<file path="src/rtl/divmod_pkg.sv">
// -----------------------------------------------------------------------------
// divmod_pkg
//
// Shared types and constants for the sequential divide/modulo unit.
//
//   divmod_state_t : controller states (IDLE, CALC, DONE)
//   DIVMOD_N       : default operand/result width
//   cnt_width()    : width of the step counter for a given operand width
// -----------------------------------------------------------------------------
package divmod_pkg;

  typedef enum logic [1:0] {
    IDLE = 2'd0,
    CALC = 2'd1,
    DONE = 2'd2
  } divmod_state_t;

  localparam int unsigned DIVMOD_N = 4;

  // The step counter runs 0..N-1, so $clog2(N) bits are enough. N is at
  // least 2, which keeps the width at one bit or more.
  function automatic int unsigned cnt_width(input int unsigned n);
    return (n < 2) ? 1 : $clog2(n);
  endfunction

endpackage : divmod_pkg

</file>
<file path="src/rtl/divmod_step.sv">
// -----------------------------------------------------------------------------
// divmod_step
//
// One restoring shift-subtract iteration, purely combinational. The next
// dividend bit (MSB of the quotient shift register) is shifted into the
// partial remainder. If the result is at least the divisor, the divisor is
// subtracted and a 1 enters the quotient. Otherwise a 0 enters the quotient.
//
// Ports:
//   pr       in  N+1  current partial remainder
//   q        in  N    quotient shift register (unconsumed dividend bits on top)
//   divisor  in  N    latched divisor
//   pr_next  out N+1  partial remainder after this step
//   q_next   out N    quotient shift register after this step
// -----------------------------------------------------------------------------
module divmod_step
  import divmod_pkg::*;
#(
  parameter int unsigned N = DIVMOD_N
) (
  input  logic [N:0]   pr,
  input  logic [N-1:0] q,
  input  logic [N-1:0] divisor,
  output logic [N:0]   pr_next,
  output logic [N-1:0] q_next
);

  logic [N:0] shifted;
  logic [N:0] divisor_ext;
  logic       fits;

  // The partial remainder always stays below the divisor, so its top bit is
  // zero on entry. Only the low N bits take part in the shift.
  logic unused_pr_msb;
  assign unused_pr_msb = pr[N];

  assign shifted     = {pr[N-1:0], q[N-1]};
  assign divisor_ext = {1'b0, divisor};
  assign fits        = (shifted >= divisor_ext);

  always_comb begin
    if (fits) begin
      pr_next = shifted - divisor_ext;
      q_next  = {q[N-2:0], 1'b1};
    end else begin
      pr_next = shifted;
      q_next  = {q[N-2:0], 1'b0};
    end
  end

endmodule : divmod_step

</file>
<file path="src/rtl/seq_divmod_ctrl.sv">
// -----------------------------------------------------------------------------
// seq_divmod_ctrl
//
// Multi-cycle unsigned divide/modulo unit with a start/done handshake.
// It uses restoring division and retires one quotient bit per clock.
// Results and the divide-by-zero flag are registered. They hold until the
// next result is written.
//
// Configuration macro:
//   SEQ_DIVMOD_FAST_PATH_EN - when defined, an accepted start with a nonzero
//   divisor and dividend < divisor writes quotient=0 and remainder=dividend
//   directly. It skips CALC, so done comes one edge after start.
//
// Ports:
//   clk        in   1  rising-edge clock
//   rst        in   1  synchronous active-high reset
//   start      in   1  request, sampled only in IDLE or DONE
//   dividend   in   N  unsigned dividend, latched on accepted start
//   divisor    in   N  unsigned divisor, latched on accepted start
//   busy       out  1  high while the iteration is running (CALC)
//   done       out  1  one-cycle pulse, results valid from this cycle
//   quotient   out  N  registered quotient
//   remainder  out  N  registered remainder
//   error      out  1  registered, set when the last operation had divisor=0
// -----------------------------------------------------------------------------
module seq_divmod_ctrl
  import divmod_pkg::*;
#(
  parameter int unsigned N = DIVMOD_N
) (
  input  logic         clk,
  input  logic         rst,
  input  logic         start,
  input  logic [N-1:0] dividend,
  input  logic [N-1:0] divisor,
  output logic         busy,
  output logic         done,
  output logic [N-1:0] quotient,
  output logic [N-1:0] remainder,
  output logic         error
);

  localparam int unsigned CW = cnt_width(N);
  localparam logic [CW-1:0] LAST_STEP = CW'(N - 1);

  divmod_state_t state_q, state_d;

  // Working registers for the iteration
  logic [N-1:0]  div_q, div_d;     // latched divisor
  logic [N:0]    pr_q, pr_d;       // partial remainder
  logic [N-1:0]  q_q, q_d;         // dividend in, quotient out (shift register)
  logic [CW-1:0] cnt_q, cnt_d;     // completed steps

  // Result registers
  logic [N-1:0]  quo_q, quo_d;
  logic [N-1:0]  rem_q, rem_d;
  logic          err_q, err_d;

  logic [N:0]    step_pr;
  logic [N-1:0]  step_q;

  divmod_step #(.N(N)) u_step (
    .pr      (pr_q),
    .q       (q_q),
    .divisor (div_q),
    .pr_next (step_pr),
    .q_next  (step_q)
  );

  // ---------------------------------------------------------------------------
  // State and datapath registers
  // ---------------------------------------------------------------------------
  // NOTE: sequential state uses non-blocking assignments only. Every flop,
  // including the working registers, is cleared by reset, so an aborted
  // operation leaves nothing behind.
  always_ff @(posedge clk) begin
    if (rst) begin
      state_q <= IDLE;
      div_q   <= '0;
      pr_q    <= '0;
      q_q     <= '0;
      cnt_q   <= '0;
      quo_q   <= '0;
      rem_q   <= '0;
      err_q   <= 1'b0;
    end else begin
      state_q <= state_d;
      div_q   <= div_d;
      pr_q    <= pr_d;
      q_q     <= q_d;
      cnt_q   <= cnt_d;
      quo_q   <= quo_d;
      rem_q   <= rem_d;
      err_q   <= err_d;
    end
  end

  // ---------------------------------------------------------------------------
  // Next-state and datapath logic
  // ---------------------------------------------------------------------------
  // NOTE: every signal gets a hold default before the case, so no path leaves
  // a variable unassigned and no latch is inferred.
  always_comb begin
    state_d = state_q;
    div_d   = div_q;
    pr_d    = pr_q;
    q_d     = q_q;
    cnt_d   = cnt_q;
    quo_d   = quo_q;
    rem_d   = rem_q;
    err_d   = err_q;

    unique case (state_q)
      // DONE accepts a new start exactly like IDLE, which allows back-to-back
      // operation without an idle cycle.
      IDLE, DONE: begin
        if (start) begin
          if (divisor == '0) begin
            quo_d   = '1;
            rem_d   = dividend;
            err_d   = 1'b1;
            state_d = DONE;
          end
`ifdef SEQ_DIVMOD_FAST_PATH_EN
          else if (dividend < divisor) begin
            quo_d   = '0;
            rem_d   = dividend;
            err_d   = 1'b0;
            state_d = DONE;
          end
`endif
          else begin
            div_d   = divisor;
            pr_d    = '0;
            q_d     = dividend;
            cnt_d   = '0;
            state_d = CALC;
          end
        end else begin
          state_d = IDLE;
        end
      end

      // start and the operand inputs are not looked at here. A request during
      // the iteration neither restarts nor extends it.
      CALC: begin
        pr_d  = step_pr;
        q_d   = step_q;
        cnt_d = cnt_q + 1'b1;
        if (cnt_q == LAST_STEP) begin
          quo_d   = step_q;
          rem_d   = step_pr[N-1:0];
          err_d   = 1'b0;
          cnt_d   = '0;
          state_d = DONE;
        end
      end

      default: state_d = IDLE;
    endcase
  end

  // ---------------------------------------------------------------------------
  // Outputs
  // ---------------------------------------------------------------------------
  always_comb begin
    busy      = (state_q == CALC);
    done      = (state_q == DONE);
    quotient  = quo_q;
    remainder = rem_q;
    error     = err_q;
  end

endmodule : seq_divmod_ctrl

</file>
<file path="config.mk">
export PLATFORM = ihp-sg13g2
export DESIGN_NAME = seq_divmod_ctrl
export DESIGN_NICKNAME = d
export VERILOG_FILES = /design/src/rtl/divmod_pkg.sv /design/src/rtl/divmod_step.sv /design/src/rtl/seq_divmod_ctrl.sv
export SDC_FILE = /design/constraint.sdc
export NUM_CORES = 1
export LEC_CHECK = 0
export BUFFER_PORTS_ARGS = -buffer_cell sg13g2_buf_2
export CORE_MARGIN = 20
export CORE_UTILIZATION = 55
export CTS_CLUSTER_SIZE = 6
export DETAILED_ROUTE_END_ITERATION = 10
export PLACE_DENSITY = 0.79
export SETUP_SLACK_MARGIN = 0.1
export SKIP_CTS_REPAIR_TIMING = 1
export SLEW_MARGIN = 10
export SYNTH_ARGS = -nofsm -noshare
export SYNTH_HDL_FRONTEND = slang
export SYNTH_SLANG_ARGS = --single-unit
</file>
<file path="constraint.sdc">
create_clock -name clk -period 1.53 [get_ports clk]
set_input_delay 0.2295 -clock clk [delete_from_list [all_inputs] [get_ports clk]]
set_output_delay 0.2295 -clock clk [all_outputs]
set_load 0.01 [all_outputs]
</file>
==> results_dict.tcl, run 1 <==
set metrics [dict create \
    status "finished clean" \
    htreeDepth 2 \
    cp_cell_sequence "nand2b_1, a221oi_1, o21ai_1, or3_1, a221oi_1, a21o_1" \
    wire_per_inst_um 21.9 \
    max-slew-margin-rel_pct 88.9 \
    crit_path_end_kind "flip-flop" \
    leakagePower_uw 0.0922 \
    ant_nets 0 \
    clk_latency_ns 0.21 \
    start_util_pct 58.0 \
    timing.critical_path.from "pr_q[0]" \
    clkSinkCount 25 \
    cp_data_required_time_ns 1.62 \
    detail_route.first_pass.iterations 4 \
    synth_cells 167 \
    place_ws_ns 0.125 \
    hp-class "primary input to flip-flop" \
    cts_tree "done" \
    grt_pass1_vias 1266 \
    worstMarginPinSlew_ns 0.278 \
    n_antenna_cell 0 \
    finalWeightedCongestion 0.473 \
    route.detailed.drc 0 \
    critPathKind "flip-flop to flip-flop" \
    worstPathArrival_ns 1.50 \
    netlist_area_um2 2490 \
    r2r-start "pr_q[0]" \
    ys_warn_count 1 \
    holdPathStages 2 \
    vias_per_cell 6.07 \
    period_needed_ns 1.41 \
    ios 22 \
    cp-start-kind "flip-flop" \
    cts_buffers 5 \
    fin_setup_tns_ns 0 \
    synth_top_cell_by_area "dfrbpq_1" \
    mostFrequentLayoutCell "buf_2" \
    ys_types 27 \
    path_buf_inv 0 \
    grt_max_degree 9 \
    hold_start "rst" \
    grt_antenna_before_repair 0 \
    row_count 17 \
    rsz0062_at_grt "no" \
    cp_max_fo 6 \
    fin_util_pct 68.3 \
    hold_viol 0 \
    grt_pass1_wl_um 7500 \
    die-area_um2 11500 \
    nets 232 \
    cp_top_family "compound AO/OA/AOI/OAI gates" \
    slew_violations 0 \
    dp_hpwl_um 3880 \
    synth_top_cell_area_share_pct 49.3 \
    grt_use_total_pct 6.13 \
    die_width_um 107 \
    taps 0 \
    r2r-end "remainder[0]" \
    routed_wirelength_um 4860 \
    die_h_um 107 \
    reg2reg_depth 6 \
    avgSynthCellArea_um2 14.9 \
    core_area_um2 4290 \
    overflow 0 \
    cts_buffer_depth 2 \
    ys_seq_elements 25 \
    finalSetupViolCount 0 \
    clock-skew-final_ns 0.00966 \
    port_buffers 21 \
    worst_hold_path.endpoint "pr_q[3]" \
    ir_worst_vdd_mv 6.27 \
    clk_pin_slew_worst_paths_ns 0.08 \
    layout_common_cells "buf_2, dfrbpq_1, tiehi" \
    ys_seq_area_share_pct 49.3 \
    path_common_cell "a221oi_1" \
    synthTopCellsByArea "dfrbpq_1, a21oi_1, nor2_1" \
    drv_fanout 0 \
    drt_iter0_drc 92 \
    drive_gt1_share_pct 14.0 \
    vias 1347 \
    area_delta_synth_final_pct 17.9 \
    holdWs_ns 0.175 \
    max_freq_ghz 0.711 \
    finalCritPeriodShare_pct 92.0 \
    reg2reg_slack_ns 0.12 \
    power.density_nw_per_um2 435 \
    slowest_delay_ns 0.27 \
    clock-root-buffer "buf_2" \
    maxCapViolCount 0 \
    layout_setup_ws_ns 0.123 \
    cpMaxStageDelayCell "a221oi_1" \
]
## cell families after synthesis
family          after synthesis  share of synthesized area (%)
buf+inv                      13                           3.28
flops                        25                           49.3
mux                           1                          0.730
compound gates               50                           19.3
other cells                   1                          0.292
simple gates                 75                           26.0
xor+xnor                      2                           1.17
## sequential cells by signal, summed over array words and instances, names as in the netlist
register / count
div_q: 4
pr_q: 4
q_q: 4
quotient: 4
remainder: 4
cnt_q: 2
state_q: 2
error: 1
## area by class of cell
cell class,instances,area (µm²)
timing repair buffer,29,250
clock inverter,3,16.3
inverter,7,39.9
clock buffer,5,45.4
fill,235,1360
multi-input combinational,128,1170
sequential,25,1220
tie,25,181
## worst max-delay path by stage
stage / end / slack, ns / depth (start not counted)
floorplan: remainder[0] / 0.30 / 6
global placement: remainder[0] / 0.22 / 6
detailed placement: pr_q[1] / 0.13 / 6
CTS: pr_q[1] / 0.10 / 6
global route: remainder[0] / 0.07 / 6
finish: remainder[0] / 0.12 / 6
## through the flow
stage / area, µm² / std cells / total power [µW]
floorplan: 2660 / 191 / 1030
global placement: 2860 / 213 / 1070
detailed placement: 2860 / 213 / 1080
CTS: 2920 / 221 / 1280
global route: 2930 / 222 / 1320
finish: 2930 / 222 / 1280
## power by group
part	total [µW]	switching [µW]	internal, µW
Combinational	137	87.5	49.2
Sequential	924	15.9	908
Clock	215	143	71.8
Total	1280	246	1030
## layer usage
metal	GRT usage, %	wire length [µm]	up-vias
Metal3	8.94	2000	53
Metal4	0	205	0
Metal5	0	0	-
Metal2	16.6	2650	616
Metal1	-	-	678
## synthesized netlist by cell type (all sizes together)
cell / instances
inv: 7
a21o: 2
o21ai: 18
nand4: 2
xnor2: 2
a221oi: 2
nand2: 17
nor4: 1
a21oi: 24
buf: 6
nor2: 24
a22oi: 4
nor3: 6
dfrbpq: 25
and3: 1
and2: 2
tiehi: 1
nor2b: 9
or2: 2
nand3b: 1
nand2b: 4
or3: 4
nand3: 1
mux2: 1
or4: 1
(Power assumes the default switching activity.)
==> inputs of run 2 (changes only) <==
--- a/config.mk
+++ b/config.mk
@@ -6,14 +6,18 @@
 export NUM_CORES = 1
 export LEC_CHECK = 0
 export BUFFER_PORTS_ARGS = -buffer_cell sg13g2_buf_2
+export CELL_PAD_IN_SITES_DETAIL_PLACEMENT = 0
+export CELL_PAD_IN_SITES_GLOBAL_PLACEMENT = 2
 export CORE_MARGIN = 20
-export CORE_UTILIZATION = 55
+export CORE_UTILIZATION = 36
 export CTS_CLUSTER_SIZE = 6
 export DETAILED_ROUTE_END_ITERATION = 10
-export PLACE_DENSITY = 0.79
+export GPL_TIMING_DRIVEN = 0
+export PLACE_DENSITY_LB_ADDON = 0.1
 export SETUP_SLACK_MARGIN = 0.1
 export SKIP_CTS_REPAIR_TIMING = 1
 export SLEW_MARGIN = 10
 export SYNTH_ARGS = -nofsm -noshare
 export SYNTH_HDL_FRONTEND = slang
 export SYNTH_SLANG_ARGS = --single-unit
+export TNS_END_PERCENT = 10
==> run 2 against run 1 <==
Compared with the run above: clock power rose by 28%; sequential share of layout area fell by 1.2 points; critical path depth rose by 2; largest power group unchanged; power rose by 6.3%; clock skew fell by 0.0053 ns; largest cell class unchanged; clock-buffer cell count did not move; setup slack improved by 0.044 ns; critical path type unchanged; cell area rose by 3.0%.
==> results_dict.tcl, run 2 (synthesis results as in run 1) <==
set metrics [dict create \
    setup.worst_path.end "remainder[3]" \
    drt_iter0_drc 70 \
    worstPathArrival_ns 1.44 \
    power.density_nw_per_um2 449 \
    reg2reg_depth 8 \
    cp_data_required_time_ns 1.60 \
    clock-root-buffer "buf_4" \
    route.detailed.drc 0 \
    slew_violations 0 \
    wire_per_inst_um 22.2 \
    area_delta_synth_final_pct 21.5 \
    wl_metal3_um 2270 \
    nets 240 \
    dr_wl_metal4_um 89 \
    cts_buffers 5 \
    htreeDepth 2 \
    crit_path_end_kind "flip-flop" \
    ant_nets 0 \
    p_seq_share_pct 68.6 \
    start_util_pct 37.9 \
    cp_cell_sequence "nor2b_2, a221oi_1, buf_1, buf_1, o21ai_1, nand4_1, a21oi_1, a21oi_1" \
    p_int_uw 1100 \
    finalCritPeriodShare_pct 89.1 \
    path_buf_inv 2 \
    maxCapViolCount 0 \
    r2r-start "div_q[0]" \
    reg2reg_slack_ns 0.17 \
    taps 0 \
    layout_setup_ws_ns 0.167 \
    cp-start-kind "flip-flop" \
    rsz0062_at_grt "yes" \
    finalWeightedCongestion 0.477 \
    finalSetupViolCount 0 \
    cp_max_fo 4 \
    overflow 0 \
    place_ws_ns 0.0353 \
    max_freq_ghz 0.734 \
    cts_tree "done" \
    grt_antenna_before_repair 0 \
    drv_fanout 0 \
    core_area_um2 6550 \
    period_needed_ns 1.36 \
    grt_use_total_pct 4.69 \
    leakagePower_uw 0.227 \
    die_h_um 123 \
    path_depth 8 \
    max-slew-margin-rel_pct 88.2 \
    vias_per_cell 5.55 \
    dpl.cell_count 216 \
    hp-class "primary input to flip-flop" \
    routed_wirelength_um 5110 \
    ir_worst_vdd_mv 3.10 \
    fin_util_pct 46.1 \
    dp_hpwl_um 4000 \
    grt_pass1_wl_um 7990 \
    slowest_delay_ns 0.23 \
    p_sw_uw 257 \
    grt_pass1_vias 1316 \
    cpMaxStageDelayCell "dfrbpq_1" \
    row_count 21 \
    clk_pin_slew_worst_paths_ns 0.05 \
    drive_gt1_share_pct 13.0 \
    critPathKind "flip-flop to flip-flop" \
    cts_buffer_depth 2 \
    fin_setup_tns_ns 0 \
    clkSinkCount 25 \
    power_frac_comb_pct 11.0 \
    topRoutingLayerUsed "Metal4" \
    status "finished clean" \
    clock-skew-final_ns 0.00440 \
    wl_metal2_um 2750 \
    worstMarginPinSlew_ns 0.295 \
    die_width_um 123 \
    hold_viol 0 \
    fillCellCount 429 \
    r2r-end "remainder[3]" \
    layout_common_cells "dfrbpq_1, tiehi, nor2_1, a21oi_1, buf_2" \
    clkPwrFrac_pct 20.4 \
    stdcell_count 230 \
    die-area_um2 15200 \
    cp_top_family "compound AO/OA/AOI/OAI gates" \
    vias 1276 \
    timing.critical_path.from "div_q[0]" \
    grt_max_degree 9 \
    ios 22 \
    clk_latency_ns 0.20 \
    detail_route.first_pass.iterations 4 \
    n_antenna_cell 0 \
    switching_share_pct 18.9 \
    port_buffers 20 \
]
==> run 2: changes by cell type in the layout (fill, tap and decap cells not counted) <==
cell,previous run,this run
buf_1,7,15
buf_4,0,6
inv_1,9,10
inv_2,1,0
buf_2,27,21
==> run 2: cell type report <==
cell class	count	area, µm²	area share (%)
flip-flops and latches	25	1220	40.6
repair buffers	31	270	8.95
inverters	7	38.1	1.26
plain buffers	6	43.5	1.44
clock inverters	3	16.3	0.541
tie cells	25	181	6.01
multi-input cells	128	1170	38.8
clock buffers	5	72.6	2.40
==> run 2: power by group through the flow <==
| stage | combinational (µW) | sequential, µW | clock [µW] |
|---|---|---|---|
| after floorplan | 89.8 | 940 | 0 |
| after global placement | 132 | 943 | 0 |
| after detailed placement | 137 | 943 | 0 |
| after CTS | 138 | 930 | 290 |
| after global routing | 170 | 932 | 313 |
| final | 150 | 931 | 276 |
==> run 2: stage by stage <==
| step | hold slack [ns] | power, µW | instance area (µm²) |
|---|---|---|---|
| 2_1_floorplan | 0.289 | 1030 | 2660 |
| 3_3_place_gp | 0.303 | 1070 | 2840 |
| 3_5_place_dp | 0.300 | 1080 | 2880 |
| 4_1_cts | 0.202 | 1360 | 2970 |
| 5_1_grt | 0.214 | 1420 | 3020 |
| 6_report | 0.208 | 1360 | 3020 |
==> run 2: metal layers <==
metal / GRT usage [%] / vias up
Metal1: - / 695
Metal2: 11.1 / 559
Metal3: 8.05 / 22
Metal4: 0 / 0
Metal5: 0 / -
==> run 2: worst min-delay path by stage <==
stage	from	end	slack [ns]	cells past startpoint
6_report	divisor[0]	div_q[0]	0.21	3
5_1_grt	divisor[0]	div_q[0]	0.21	3
4_1_cts	divisor[1]	div_q[1]	0.20	3
3_5_place_dp	error	error	0.30	2
3_3_place_gp	cnt_q[1]	cnt_q[1]	0.30	2
2_1_floorplan	cnt_q[1]	cnt_q[1]	0.29	2
==> run 2: tightest hold or removal path: stages <==
cell	delay (ns)
buf_2	0.06
nand2_1	0.03
a21oi_1	0.05
